## config.mk

```make
export PLATFORM = asap7
export DESIGN_NAME = led_sequencer
export DESIGN_NICKNAME = d
export VERILOG_FILES = /design/src/rtl/led_sequencer_pkg.sv /design/src/rtl/led_sequencer_tick.sv /design/src/rtl/led_sequencer.sv
export SDC_FILE = /design/constraint.sdc
export NUM_CORES = 1
export LEC_CHECK = 0
export BUFFER_PORTS_ARGS = -buffer_cell BUFx4_ASAP7_75t_R
export CORE_MARGIN = 1.2
export CORE_UTILIZATION = 55
export CORNER = BC
export DETAILED_ROUTE_END_ITERATION = 8
export PLACE_DENSITY_LB_ADDON = 0.08
export RECOVER_POWER = 50
export SYNTH_ARGS = -nofsm -noshare
export SYNTH_HDL_FRONTEND = slang
export SYNTH_SLANG_ARGS = --single-unit
export TNS_END_PERCENT = 30
```

## constraint.sdc

```tcl
# times in ps, capacitances in fF
create_clock -name clk_ext -period 310 [get_ports clk_ext]
set_input_delay 46.5 -clock clk_ext [delete_from_list [all_inputs] [get_ports clk_ext]]
set_output_delay 46.5 -clock clk_ext [all_outputs]
set_load 1 [all_outputs]
```

## src/rtl/led_sequencer_pkg.sv

```systemverilog
// Shared encodings for the LED sequencer: configuration modes and FSM states.
package led_sequencer_pkg;

   localparam logic [1:0] MODE_OFF    = 2'd0;
   localparam logic [1:0] MODE_STATIC = 2'd1;
   localparam logic [1:0] MODE_SHIFT  = 2'd2;
   localparam logic [1:0] MODE_BLINK  = 2'd3;

   localparam logic [1:0] ST_IDLE = 2'd0;
   localparam logic [1:0] ST_LOAD = 2'd1;
   localparam logic [1:0] ST_RUN  = 2'd2;

endpackage

```

## src/rtl/led_sequencer_tick.sv

```systemverilog
// Step counter for the LED sequencer: counts 0..P-1 (P = max(period,1)) and
// flags the wrap cycle. Held at 0 while restart is high.
module led_sequencer_tick #(
   parameter int PERIOD_WIDTH = 24
) (
   input  logic                    clk_ext,
   input  logic                    rst_ext,
   input  logic                    restart,
   input  logic [PERIOD_WIDTH-1:0] period,
   output logic                    wrap
);

   logic [PERIOD_WIDTH-1:0] cnt_q, cnt_d, last;

   // A period of 0 behaves as 1, so the terminal count never underflows.
   assign last = (period == '0) ? '0 : period - PERIOD_WIDTH'(1);
   assign wrap = !restart && (cnt_q == last);

   always_comb begin
      cnt_d = cnt_q + PERIOD_WIDTH'(1);
      if (restart || wrap) cnt_d = '0;
   end

   always_ff @(posedge clk_ext or posedge rst_ext) begin
      if (rst_ext) cnt_q <= '0;
      else         cnt_q <= cnt_d;
   end

endmodule

```

## src/rtl/led_sequencer.sv

```systemverilog
// LED pattern sequencer (OFF/STATIC/SHIFT/BLINK) with an IDLE/LOAD/RUN FSM.
// Define LED_SEQUENCER_PWM_EN to add the cfg_duty port and 16-step PWM dimming.
module led_sequencer
   import led_sequencer_pkg::*;
#(
   parameter int NUM_LEDS     = 4,
   parameter int PERIOD_WIDTH = 24
) (
   input  logic                    clk_ext,
   input  logic                    rst_ext,
   input  logic                    cfg_valid,
   output logic                    cfg_ready,
   input  logic [1:0]              cfg_mode,
   input  logic [NUM_LEDS-1:0]     cfg_pattern,
   input  logic [PERIOD_WIDTH-1:0] cfg_period,
`ifdef LED_SEQUENCER_PWM_EN
   input  logic [3:0]              cfg_duty,
`endif
   output logic [NUM_LEDS-1:0]     led,
   output logic                    step_strobe,
   output logic                    busy
);

   logic [1:0]              state_q, state_d, mode_q, mode_d;
   logic [NUM_LEDS-1:0]     cfg_pat_q, cfg_pat_d, pat_q, pat_d, led_q, led_d, rot, mask;
   logic [PERIOD_WIDTH-1:0] period_q, period_d;
   logic                    strobe_q, hs, wrap;

   assign hs          = cfg_valid && cfg_ready;
   assign cfg_ready   = (state_q != ST_LOAD);
   assign busy        = (state_q != ST_IDLE);
   assign led         = led_q;
   assign step_strobe = strobe_q;

   if (NUM_LEDS == 1) begin : g_rot1
      assign rot = pat_q;
   end else begin : g_rotn
      assign rot = {pat_q[NUM_LEDS-2:0], pat_q[NUM_LEDS-1]};
   end

   led_sequencer_tick #(.PERIOD_WIDTH(PERIOD_WIDTH)) u_tick (
      .clk_ext (clk_ext),
      .rst_ext (rst_ext),
      .restart (state_q != ST_RUN),
      .period  (period_q),
      .wrap    (wrap)
   );

`ifdef LED_SEQUENCER_PWM_EN
   logic [3:0] duty_q, pwm_q;

   always_ff @(posedge clk_ext or posedge rst_ext) begin
      if (rst_ext) begin
         duty_q <= '0;
         pwm_q  <= '0;
      end else begin
         pwm_q <= pwm_q + 4'd1;
         if (hs) duty_q <= cfg_duty;
      end
   end

   assign mask = {NUM_LEDS{pwm_q < duty_q}};
`else
   assign mask = '1;
`endif

   always_comb begin
      state_d   = state_q;
      mode_d    = mode_q;
      cfg_pat_d = cfg_pat_q;
      period_d  = period_q;
      pat_d     = pat_q;
      case (state_q)
         ST_IDLE: ;
         ST_LOAD: begin
            if (mode_q == MODE_OFF) begin
               state_d = ST_IDLE;
               pat_d   = '0;
            end else begin
               state_d = ST_RUN;
               pat_d   = cfg_pat_q;
            end
         end
         ST_RUN: begin
            // A new configuration wins over a coincident step update.
            if (wrap && !hs) begin
               case (mode_q)
                  MODE_SHIFT: pat_d = rot;
                  MODE_BLINK: pat_d = ~pat_q;
                  default:    pat_d = pat_q;
               endcase
            end
         end
         default: state_d = ST_IDLE;
      endcase
      if (hs) begin
         state_d   = ST_LOAD;
         mode_d    = cfg_mode;
         cfg_pat_d = cfg_pattern;
         period_d  = cfg_period;
      end
   end

   // The LED register lags the pattern register by one edge, including in LOAD.
   assign led_d = (state_q == ST_IDLE) ? '0 : (pat_q & mask);

   always_ff @(posedge clk_ext or posedge rst_ext) begin
      if (rst_ext) begin
         state_q   <= ST_IDLE;
         mode_q    <= MODE_OFF;
         cfg_pat_q <= '0;
         period_q  <= '0;
         pat_q     <= '0;
         led_q     <= '0;
         strobe_q  <= 1'b0;
      end else begin
         state_q   <= state_d;
         mode_q    <= mode_d;
         cfg_pat_q <= cfg_pat_d;
         period_q  <= period_d;
         pat_q     <= pat_d;
         led_q     <= led_d;
         strobe_q  <= wrap;
      end
   end

endmodule

```

# Yosys cells after proc, flatten, opt, wreduce, memory -nomap -nowiden

Index checks and enable logic that the tools add are counted.

Add/sub/neg operators: 2
Multipliers: 0
Divide/modulo/power cells: 0
Magnitude comparators: 0
Eq/ne operators: 10
Shift operators: 0
Multiplexer cells: 10
Bitwise operators: 1
Reductions and logical operators: 13

Operator list:

| operator              | count |
|---|---|
| $mux 24               | 2 |
| $add 24x1->24 const B | 1 |
| $eq 24x24->1          | 1 |
| $logic_not 24->1      | 1 |
| $sub 24x1->24 const B | 1 |
| $pmux 4 s2            | 2 |
| $mux 4                | 3 |
| $eq 2x2->1 const B    | 3 |
| $logic_not 2->1       | 2 |
| $mux 2                | 2 |
| $ne 2x1->1 const B    | 2 |
| $ne 2x2->1 const B    | 2 |
| $not 4->4             | 1 |
| $pmux 2 s2            | 1 |
| $reduce_bool 2->1     | 2 |
| $logic_and 1x1->1     | 3 |
| $ne 3x3->1 const B    | 1 |
| $reduce_and 3->1      | 1 |
| $eq 2x1->1 const B    | 1 |
| $logic_not 1->1       | 2 |
| $reduce_or 2->1       | 1 |
| $logic_or 1x1->1      | 1 |

Flip-flop bits (word level): 65
Latch bits: 0
RAM bits: 0
Memory bits (read-only): 0
Memories: 0

# Depth between registers and ports, before layout

Gate-level depths: netlist of the first run.

Word-level depth: 7
Gate-level depth with buffers: 12
Mapped depth without buffers: 8

# Hierarchy

Synthesis of the first run repeated with hierarchy kept, for this count alone.

Cell total of the unflattened synthesis: 497
Area total of the unflattened synthesis: 67.403 um^2

By module, submodules not included:

| module             | times used | cells each | area an instance (um^2) | seq. area each (um^2) |
|---|---|---|---|---|
| led_sequencer_tick | 1          | 313        | 40.066                  | 9.098 |
| led_sequencer      | 1          | 184        | 27.338                  | 15.542 |

# Least setup slack after synthesis of the first run

Ideal clock, no wire load.

Path type: flip-flop to flip-flop
Start point: register u_tick.cnt_q[1]
End point: register u_tick.cnt_q[23]
Arrival: 335.7 ps
Slack: -40.5 ps
Stages on the path, launching flop included: 10
Clock period less this slack: 350.5 ps
Cells stage by stage: DFFASRHQNx1 BUFx4f OR5x1 OR4x1 OR5x1 OR5x1 OR4x1 OR3x1 XOR2x2 AND3x2

Cells in the longest elaborated chain, start to end: 4

Ends and longest elaborated chain:

| what                                                  | line                     | RTL |
|---|---|---|
| from (decl)                                           | led_sequencer_tick.sv:13 | `logic [PERIOD_WIDTH-1:0] cnt_q, cnt_d, last;` |
| from (signal assigned)                                | led_sequencer_tick.sv:26 | `else cnt_q <= cnt_d;` |
| branches (longest 3 deep; another with $add 24x1->24) | n/a                      |  |
| $mux 24 (*)                                           | led_sequencer_tick.sv:21 | `if (restart \|\| wrap) cnt_d = '0;` |
| named net u_tick.cnt_d[23]                            | led_sequencer_tick.sv:13 |  |

Mark *: on every way through the listed nets, which the timed path passes.
A chain may end at the register's enable or synchronous reset.

# Final worst setup path of the first run

Start point: register period_q[3]
End point: register pat_q[1]

Cells in the longest elaborated chain, start to end: 7

Ends and longest elaborated chain:

| what                                              | line                     | RTL |
|---|---|---|
| from (decl)                                       | led_sequencer.sv:26      | `logic [PERIOD_WIDTH-1:0] period_q, period_d;` |
| from (signal assigned)                            | led_sequencer.sv:120     | `period_q <= period_d;` |
| $sub 24x1->24 or $logic_not 24->1 (tied branches) | led_sequencer_tick.sv:16 | `assign last = (period == '0) ? '0 : period - PERIOD_WIDTH'(1);` |
| $mux 24 (*)                                       | led_sequencer_tick.sv:16 |  |
| $eq 24x24->1 (*)                                  | led_sequencer_tick.sv:17 | `assign wrap = !restart && (cnt_q == last);` |
| $logic_and 1x1->1 (*)                             | led_sequencer_tick.sv:17 |  |
| $logic_and 1x1->1 (*)                             | led_sequencer.sv:86      | `if (wrap && !hs) begin` |
| $ne 2x2->1 (no line) (*)                          | n/a                      |  |
| $reduce_and 3->1 (no line) (*)                    | n/a                      |  |
| to (signal assigned)                              | led_sequencer.sv:121     | `pat_q <= pat_d;` |
| to (decl)                                         | led_sequencer.sv:25      | `logic [NUM_LEDS-1:0] cfg_pat_q, cfg_pat_d, pat_q, pat_d, led_q, led_d, rot, mask;` |

Every way passes the cells marked *; elsewhere a longest branch is shown, timed or not.

==> impl_results.md, run 1 <==
* Outcome: finished clean
* CTS buffer count at 9
* Clock skew at 2.972 ps
* Slew margin rel. at 39.71%
* Critical path peak fanout at 8
* Final Slew Violations at 0
* H-Tree Depth at 3
* Max-cap violations at 0
* # nets final at 641
* CP endpoint kind: flip-flop
* Worst vdd rail ir drop at 5082 uV
* Row count at 39
* WL final at 1309 microns
* Startpoint Class: flip-flop
* Placed cells at 669
* Final hold violations at 0
* Avg Cell Area, Syn at 0.1384 sq um
* DRT iter0 DRCs at 136
* Hold buffers post-CTS at 0
* Fill cells at 624
* Via density at 7.149
* Die Width at 13.27 microns
* DIE AREA at 176.2 sq um
* Gr usage total at 8.994%
* Seq/Total Area, Yosys at 37.89%
* Sink Count at 65
* RSZ-0062 raised after global routing: true
* Clk root buf: BUFx4
* Slowest-stage cell, CP: OR5x1
* Register area at 24.64 sq um
* Starting Density at 57.18%
* Worst skew pair latency at 46 ps
* Finished Layout Cells at 690
* Most frequent cells in the layout: 65 x DFFASRHQNx1, 65 x TIEHIx1, 55 x NAND2x1
* Hold WS at 17.36 ps
* WP buf/inv at 1
* Data arrival, critical path at 349 ps
* Final worst-path setup slack at 1.750 ps
* Grt total ovfl at 0
* Slowest stage delay, CP at 46 ps
* CP top delay family: simple AND/OR/NAND/NOR gates
* Total power at 1.104 mW
* ANT nets after route at 0
* Vias in the first global route at 4,466
* Leakage power at 43.10 nW
* Share of cells above drive strength 1 at 36.27%
* Fin crit share at 99.44%
* Top FF cell, synth: DFFASRHQNx1
* Vias at 4,933
* Synth Instances at 470
* CTS tree: built
* HPWL after DPL at 1033 microns
* DRT Pass-1 Iters at 4
* Worst-path cell chain: AND5x2, BUFx6f, AND4x1, XNOR2x2, AND3x1, OR5x1, OR5x1, OR4x1, OA211x2
* Top cell by count, worst path: OR5x1
* Async set-or-reset flop fraction in the synthesized netlist at 100.0%
* Clock slew at reported path FFs at 16 ps
* PortBufs at 39
* Fmax at 3244 MHz
* Setup WS pre-CTS at 3.958 ps
* Layout area overhead at 20.99%
* Synth cell types at 38
* Yosys warning total at 1
* Crit Path Class: flip-flop to flip-flop
* Flop and latch count out of synthesis at 65
* Worst path required time at 351 ps
* Mapped Area at 65.03 sq um
* Worst slew pin tran at 192.9 ps
* Multi-input combinational cell area at 36.68 sq um
* Final Setup Violations at 0
* Post-layout min period at 308.2 ps
* Pwr dens at 14,030 nW/um^2
* Min-delay worst type: primary input to flip-flop
* Core ar. at 113.7 sq um
* Wire per inst at 1.897 microns
* IO Count at 40
* Antenna cells at 0
* Post-layout util at 69.18%
* Pin count of the biggest net entering global routing at 41
* Height of the die at 13.27 microns
* First-pass GRT wire length at 2093 microns
* GP Congestion at 0.6534
* Clock Path Buffers at 2
* Drt drc at 0
## per-stage QoR
stage          instance area, sq um  setup TNS, ps
2_1_floorplan                 68.07         -47.03
3_3_place_gp                  76.34              0
3_5_place_dp                  76.34              0
4_1_cts                       78.22              0
5_1_grt                       78.67         -5.442
6_report                      78.67              0
## cell type report
type | count | share of cell area [%]
tie cells | 65 | 3.614
multi-input cells | 340 | 46.63
well taps | 78 | 2.891
clock buffers | 14 | 2.298
flip-flops and latches | 65 | 31.32
inverters | 34 | 1.890
repair buffers | 93 | 11.27
clock inverters | 1 | 0.09266
## cells by family (layout without fill, tap and decap cells)
group                  Yosys count  in the layout  synth area share, %
AO/OA/AOI/OAI                  115            115                20.27
AND/OR/NAND/NOR                196            197                28.95
XOR/XNOR                        28             28                6.906
flip-flops                      65             65                37.89
buffers and inverters           65            142                5.919
other                            1             65              0.06726
## cells in the mapped netlist (all sizes together) (2+ instances only)
| cell type | n | share of area [%] |
|---|---|---|
| DFFASRHQN | 65 | 38 |
| INV | 34 | 2.3 |
| OR2 | 9 | 1.2 |
| OR4 | 15 | 2.4 |
| OR5 | 12 | 2.2 |
| NAND3 | 4 | 0.99 |
| AOI21 | 12 | 2.2 |
| AND2 | 15 | 2.0 |
| AND5 | 4 | 0.99 |
| AND4 | 30 | 4.7 |
| NAND2 | 56 | 7.5 |
| AO21 | 20 | 2.7 |
| AO211 | 2 | 0.72 |
| XOR2 | 13 | 3.2 |
| NOR2 | 11 | 1.5 |
| AO32 | 7 | 1.3 |
| AO31 | 3 | 1.1 |
| OA21 | 39 | 6.1 |
| OR3 | 13 | 1.7 |
| XNOR2 | 15 | 3.7 |
| AND3 | 26 | 3.5 |
| OA211 | 11 | 2.0 |
| OAI21 | 13 | 2.3 |
| BUF | 31 | 3.6 |
## routing by layer
metal	track usage, %	vias up	wire length, microns	share of wire [%]
M2	21.69	2689	511	39
M1	-	1899	-	-
M7	0	-	0	0
M6	0	0	0	0
M5	2.190	0	29	2.2
M4	2.684	34	128	9.8
M3	17.47	311	639	49
## power breakdown
group | switching, mW | internal [mW] | leakage (nW)
Combinational | 0.219 | 0.253 | 34.2
Clock | 0.108 | 0.147 | 1.54
Sequential | 0.0498 | 0.326 | 7.34
Total | 0.377 | 0.727 | 43.1
## worst register-to-register path: stages, from the launching register on
cell and delay, ps:
DFFASRHQNx1 45, AND5x2 37, BUFx6f 18, AND4x1 23
XNOR2x2 30, AND3x1 15, OR5x1 32, OR5x1 46
OR4x1 31, OA211x2 26
## registers in the layout, indices dropped and copies added (netlist names)
register and cells:
step_strobe 1, state_q 2, led 4, period_q 24, pat_q 4, u_tick.cnt_q 24
mode_q 2, cfg_pat_q 4
## timing repair
item / in CTS / in global routing
gates resized for setup: 0 / 1
setup buffers: 0 / 4
setup endpoints to repair: 0 / 21
## final timing paths
path / startpoint / end / slack, ps / cells past startpoint
max in group asynchronous: rst_ext / period_q[11]$_DFFE_PP0P_ / 153 / 3
setup / recovery: period_q[3]$_DFFE_PP0P_ / pat_q[1]$_DFFE_PP0P_ / 2 / 9
hold / removal: cfg_valid / state_q[1]$_DFFE_PP0P_ / 17 / 2
setup reg to reg: period_q[3]$_DFFE_PP0P_ / pat_q[1]$_DFFE_PP0P_ / 2 / 9
min in group asynchronous: rst_ext / u_tick.cnt_q[2]$_DFF_PP0_ / 51 / 2
hold reg to reg: pat_q[3]$_DFFE_PP0P_ / led[3]$_DFF_PP0_ / 49 / 1
No activity file was read; power rests on OpenSTA's default activity.
==> run 2, diff against run 1 <==
--- a/config.mk
+++ b/config.mk
@@ -10,6 +10,7 @@
 export CORE_UTILIZATION = 55
 export CORNER = BC
 export DETAILED_ROUTE_END_ITERATION = 8
+export MAX_ROUTING_LAYER = M5
 export PLACE_DENSITY_LB_ADDON = 0.08
 export RECOVER_POWER = 50
 export SYNTH_ARGS = -nofsm -noshare
==> run 2 against run 1 <==
Effect of this change:
- the run now ends with max-capacitance violations, max-slew violations, negative setup slack unresolved
- worst hold slack hardly changed
- design area is 0.13% higher
- core utilization is 0.090 points higher
- clock skew is 0.55 ps higher
- die area stayed put
- sequential share of layout area hardly changed
- first-iteration DRC count is 43% higher
- flip-flop and latch count stayed put
- cell count is 0.43% higher
- clock-buffer cell count is 1 lower
- wire length is 1.7% higher
- worst setup slack worse by 1.9 ps
- largest cell class unchanged
- highest routed layer unchanged
==> impl_results.md, run 2 (synthesized netlist as in run 1, its figures left out) <==
* Slew margin rel. at -26.35% (-66 points)
* Critical path peak fanout at 6 (-2)
* Hold Path Sink: period_q[4]$_DFFE_PP0P_
* Global routing usage on M4 at 1.464% (-1.2 points)
* Startpoint Class: flip-flop
* Most frequent cells in the layout: 65 x DFFASRHQNx1, 65 x TIEHIx1, 55 x NAND2x1
* Flop pwr share at 34.9% (+0.8 points)
* R2R cell count at 9 (unchanged)
* Share of cells above drive strength 1 at 36.59% (+0.31 points)
* Hold Path Origin: cfg_period[4]
* Min-delay worst type: primary input to flip-flop
* Fin crit share at 100.1% (+0.62 points)
* Data arrival, critical path at 351 ps (+2 ps)
* Final hold violations at 0 (unchanged)
* CTS tree: built
* Vias in the first global route at 4,495 (+0.65%)
* CP top delay family: simple AND/OR/NAND/NOR gates
* Post-layout util at 69.27% (+0.090 points)
* Layout area overhead at 21.14%
* Pin count of the biggest net entering global routing at 66 (+61%)
* Sink Count at 65 (unchanged)
* IO Count at 40 (unchanged)
* Slowest-stage cell, CP: OR5x1
* GP Congestion at 0.7308 (+12%)
* First-pass GRT wire length at 2142 microns (+2.3%)
* Worst slew pin tran at 404.3 ps (+211.4 ps)
* Outcome: complete, but fails checks
* Grt total ovfl at 0 (unchanged)
* Final Setup Violations at 1 (+1)
* Fmax at 3224 MHz (-0.62%)
* Clock power share at 21.2% (-1.9 points)
* DRT Pass-1 Iters at 4 (unchanged)
* Reg2reg setup slack at -0.2 ps (-2 ps)
* Starting Density at 57.18% (unchanged)
* M2 Use GR at 22.61% (+0.92 points)
* Max-cap violations at 1 (+1)
* WP buf/inv at 1 (unchanged)
* RSZ-0062 raised after global routing: true
* Violated checks: max-capacitance violations, max-slew violations, negative setup slack
* Grt M3 use at 17.88% (+0.41 points)
* Gr usage total at 11.93% (+2.9 points)
* Slowest stage delay, CP at 46 ps (about the same)
* WL final at 1331 microns (+1.7%)
* Leakage power at 43.29 nW (+0.43%)
* HPWL after DPL at 1028 microns (-0.45%)
* Top cell by count, worst path: OR5x1
* Worst skew pair latency at 47 ps (about the same)
* Final Slew Violations at 66 (+66)
* Fill cells at 646 (+3.5%)
* Gate power share at 43.8% (+1.0 points)
* Via density at 7.205 (+0.78%)
* Clk root buf: BUFx4
* Reg2reg start: period_q[4]$_DFFE_PP0P_
* H-Tree Depth at 3 (unchanged)
* Core ar. at 113.7 sq um (unchanged)
* Crit path depth at 9 (unchanged)
* Clock skew at 3.517 ps (+0.5451 ps)
* Hold Path Stages at 2 (unchanged)
* Top Usage Layer GRT: M2
* Switching part of the total at 35.19% (+1.0 points)
* Drt drc at 0 (unchanged)
* Post-layout min period at 310.2 ps (+1.937 ps)
* CP endpoint kind: flip-flop
* Clock Path Buffers at 2 (unchanged)
* # nets final at 644 (+0.47%)
* DRT iter0 DRCs at 195 (+43%)
* Setup WS pre-CTS at 3.357 ps (-0.6011 ps)
* Wire per inst at 1.921 microns (+1.2%)
* Switching Power at 0.3803 mW (+0.84%)
* Worst vdd rail ir drop at 5204 uV (+2.4%)
* Critical R2R Capture: pat_q[1]$_DFFE_PP0P_
* Vias at 4,993 (+1.2%)
* Biggest regs: period_q: 24 flops, u_tick.cnt_q: 24 flops
* Crit Path Class: flip-flop to flip-flop
* Worst path required time at 351 ps (about the same)
* Post-cts sizing count at 0 (unchanged)
* Height of the die at 13.27 microns (unchanged)
* Clock slew at reported path FFs at 17 ps (about the same)
* DIE AREA at 176.2 sq um (unchanged)
* PortBufs at 39 (unchanged)
* Final worst-path setup slack at -0.1870 ps (-1.937 ps)
* CTS buffer count at 9 (unchanged)
* Hold buffers post-CTS at 0 (unchanged)
* P_int at 0.7004 mW (-3.6%)
* Worst-path cell chain: AND5x2, BUFx6f, AND4x1, XNOR2x2, AND3x1, OR5x1, OR5x1, OR4x1, OA211x2
* Die Width at 13.27 microns (unchanged)
* Antenna cells at 0 (unchanged)
* Pwr dens at 13,720 nW/um^2 (-2.2%)
* ANT nets after route at 0 (unchanged)
* Row count at 39 (unchanged)
## run 2: worst max-delay path by stage
stage / startpoint / to / slack, ps
CTS: period_q[14]$_DFFE_PP0P_ / pat_q[1]$_DFFE_PP0P_ / 3
detailed placement: period_q[3]$_DFFE_PP0P_ / pat_q[1]$_DFFE_PP0P_ / 3
global route: period_q[4]$_DFFE_PP0P_ / pat_q[1]$_DFFE_PP0P_ / -5
floorplan: u_tick.cnt_q[0]$_DFF_PP0_ / u_tick.cnt_q[23]$_DFF_PP0_ / -30
finish: period_q[4]$_DFFE_PP0P_ / pat_q[1]$_DFFE_PP0P_ / -0.2
global placement: period_q[3]$_DFFE_PP0P_ / pat_q[2]$_DFFE_PP0P_ / 7
## run 2: area by class of cell
type	instances	area, sq um	area share, %
timing repair buffer	96	9.185	11.66
tie	65	2.843	3.609
inverter	34	1.487	1.888
clock inverter	2	0.1458	0.1851
tap	78	2.274	2.887
multi-input combinational	340	36.68	46.57
sequential	65	24.64	31.28
clock buffer	13	1.516	1.925
## run 2: through the flow
step / std cells / power [mW] / setup TNS [ps] / instance area, sq um / hold WS (ps)
after CTS: 689 / 1.080 / 0 / 78.38 / 16.23
after global placement: 668 / 0.8464 / 0 / 76.20 / 48.39
final: 693 / 1.081 / -0.1870 / 78.78 / 17.39
after detailed placement: 668 / 0.8531 / 0 / 76.20 / 48.29
after global routing: 693 / 1.114 / -17.17 / 78.78 / 15.38
after floorplan: 534 / 0.7497 / -47.03 / 68.07 / 46.08
## run 2: layer usage
layer / up-vias / wire, microns
M1: 1905 / -
M2: 2736 / 530
M3: 307 / 656
M4: 45 / 109
M5: 0 / 35
M6: 0 / 0
M7: - / 0
## run 2: worst reg2reg max path: stages (launching register included)
cell         delay, ps
DFFASRHQNx1         46
AND5x2              37
BUFx6f              18
AND4x1              24
XNOR2x2             30
AND3x1              15
OR5x1               32
OR5x1               46
OR4x1               31
OA211x2             26
## run 2: power groups by stage
stage,combinational [mW],clock [mW],sequential [mW]
after floorplan,0.362,0,0.387
after global placement,0.465,0,0.382
after detailed placement,0.470,0,0.383
after CTS,0.472,0.231,0.377
after global routing,0.492,0.241,0.381
final,0.474,0.229,0.377
## run 2: repair_timing
action | in CTS | in global routing
pin swaps | 1 | 1
setup buffers | 6 | 2
setup endpoints to repair | 1 | 5
hold endpoints to repair | 0 | 0
gates cloned | 0 | 2
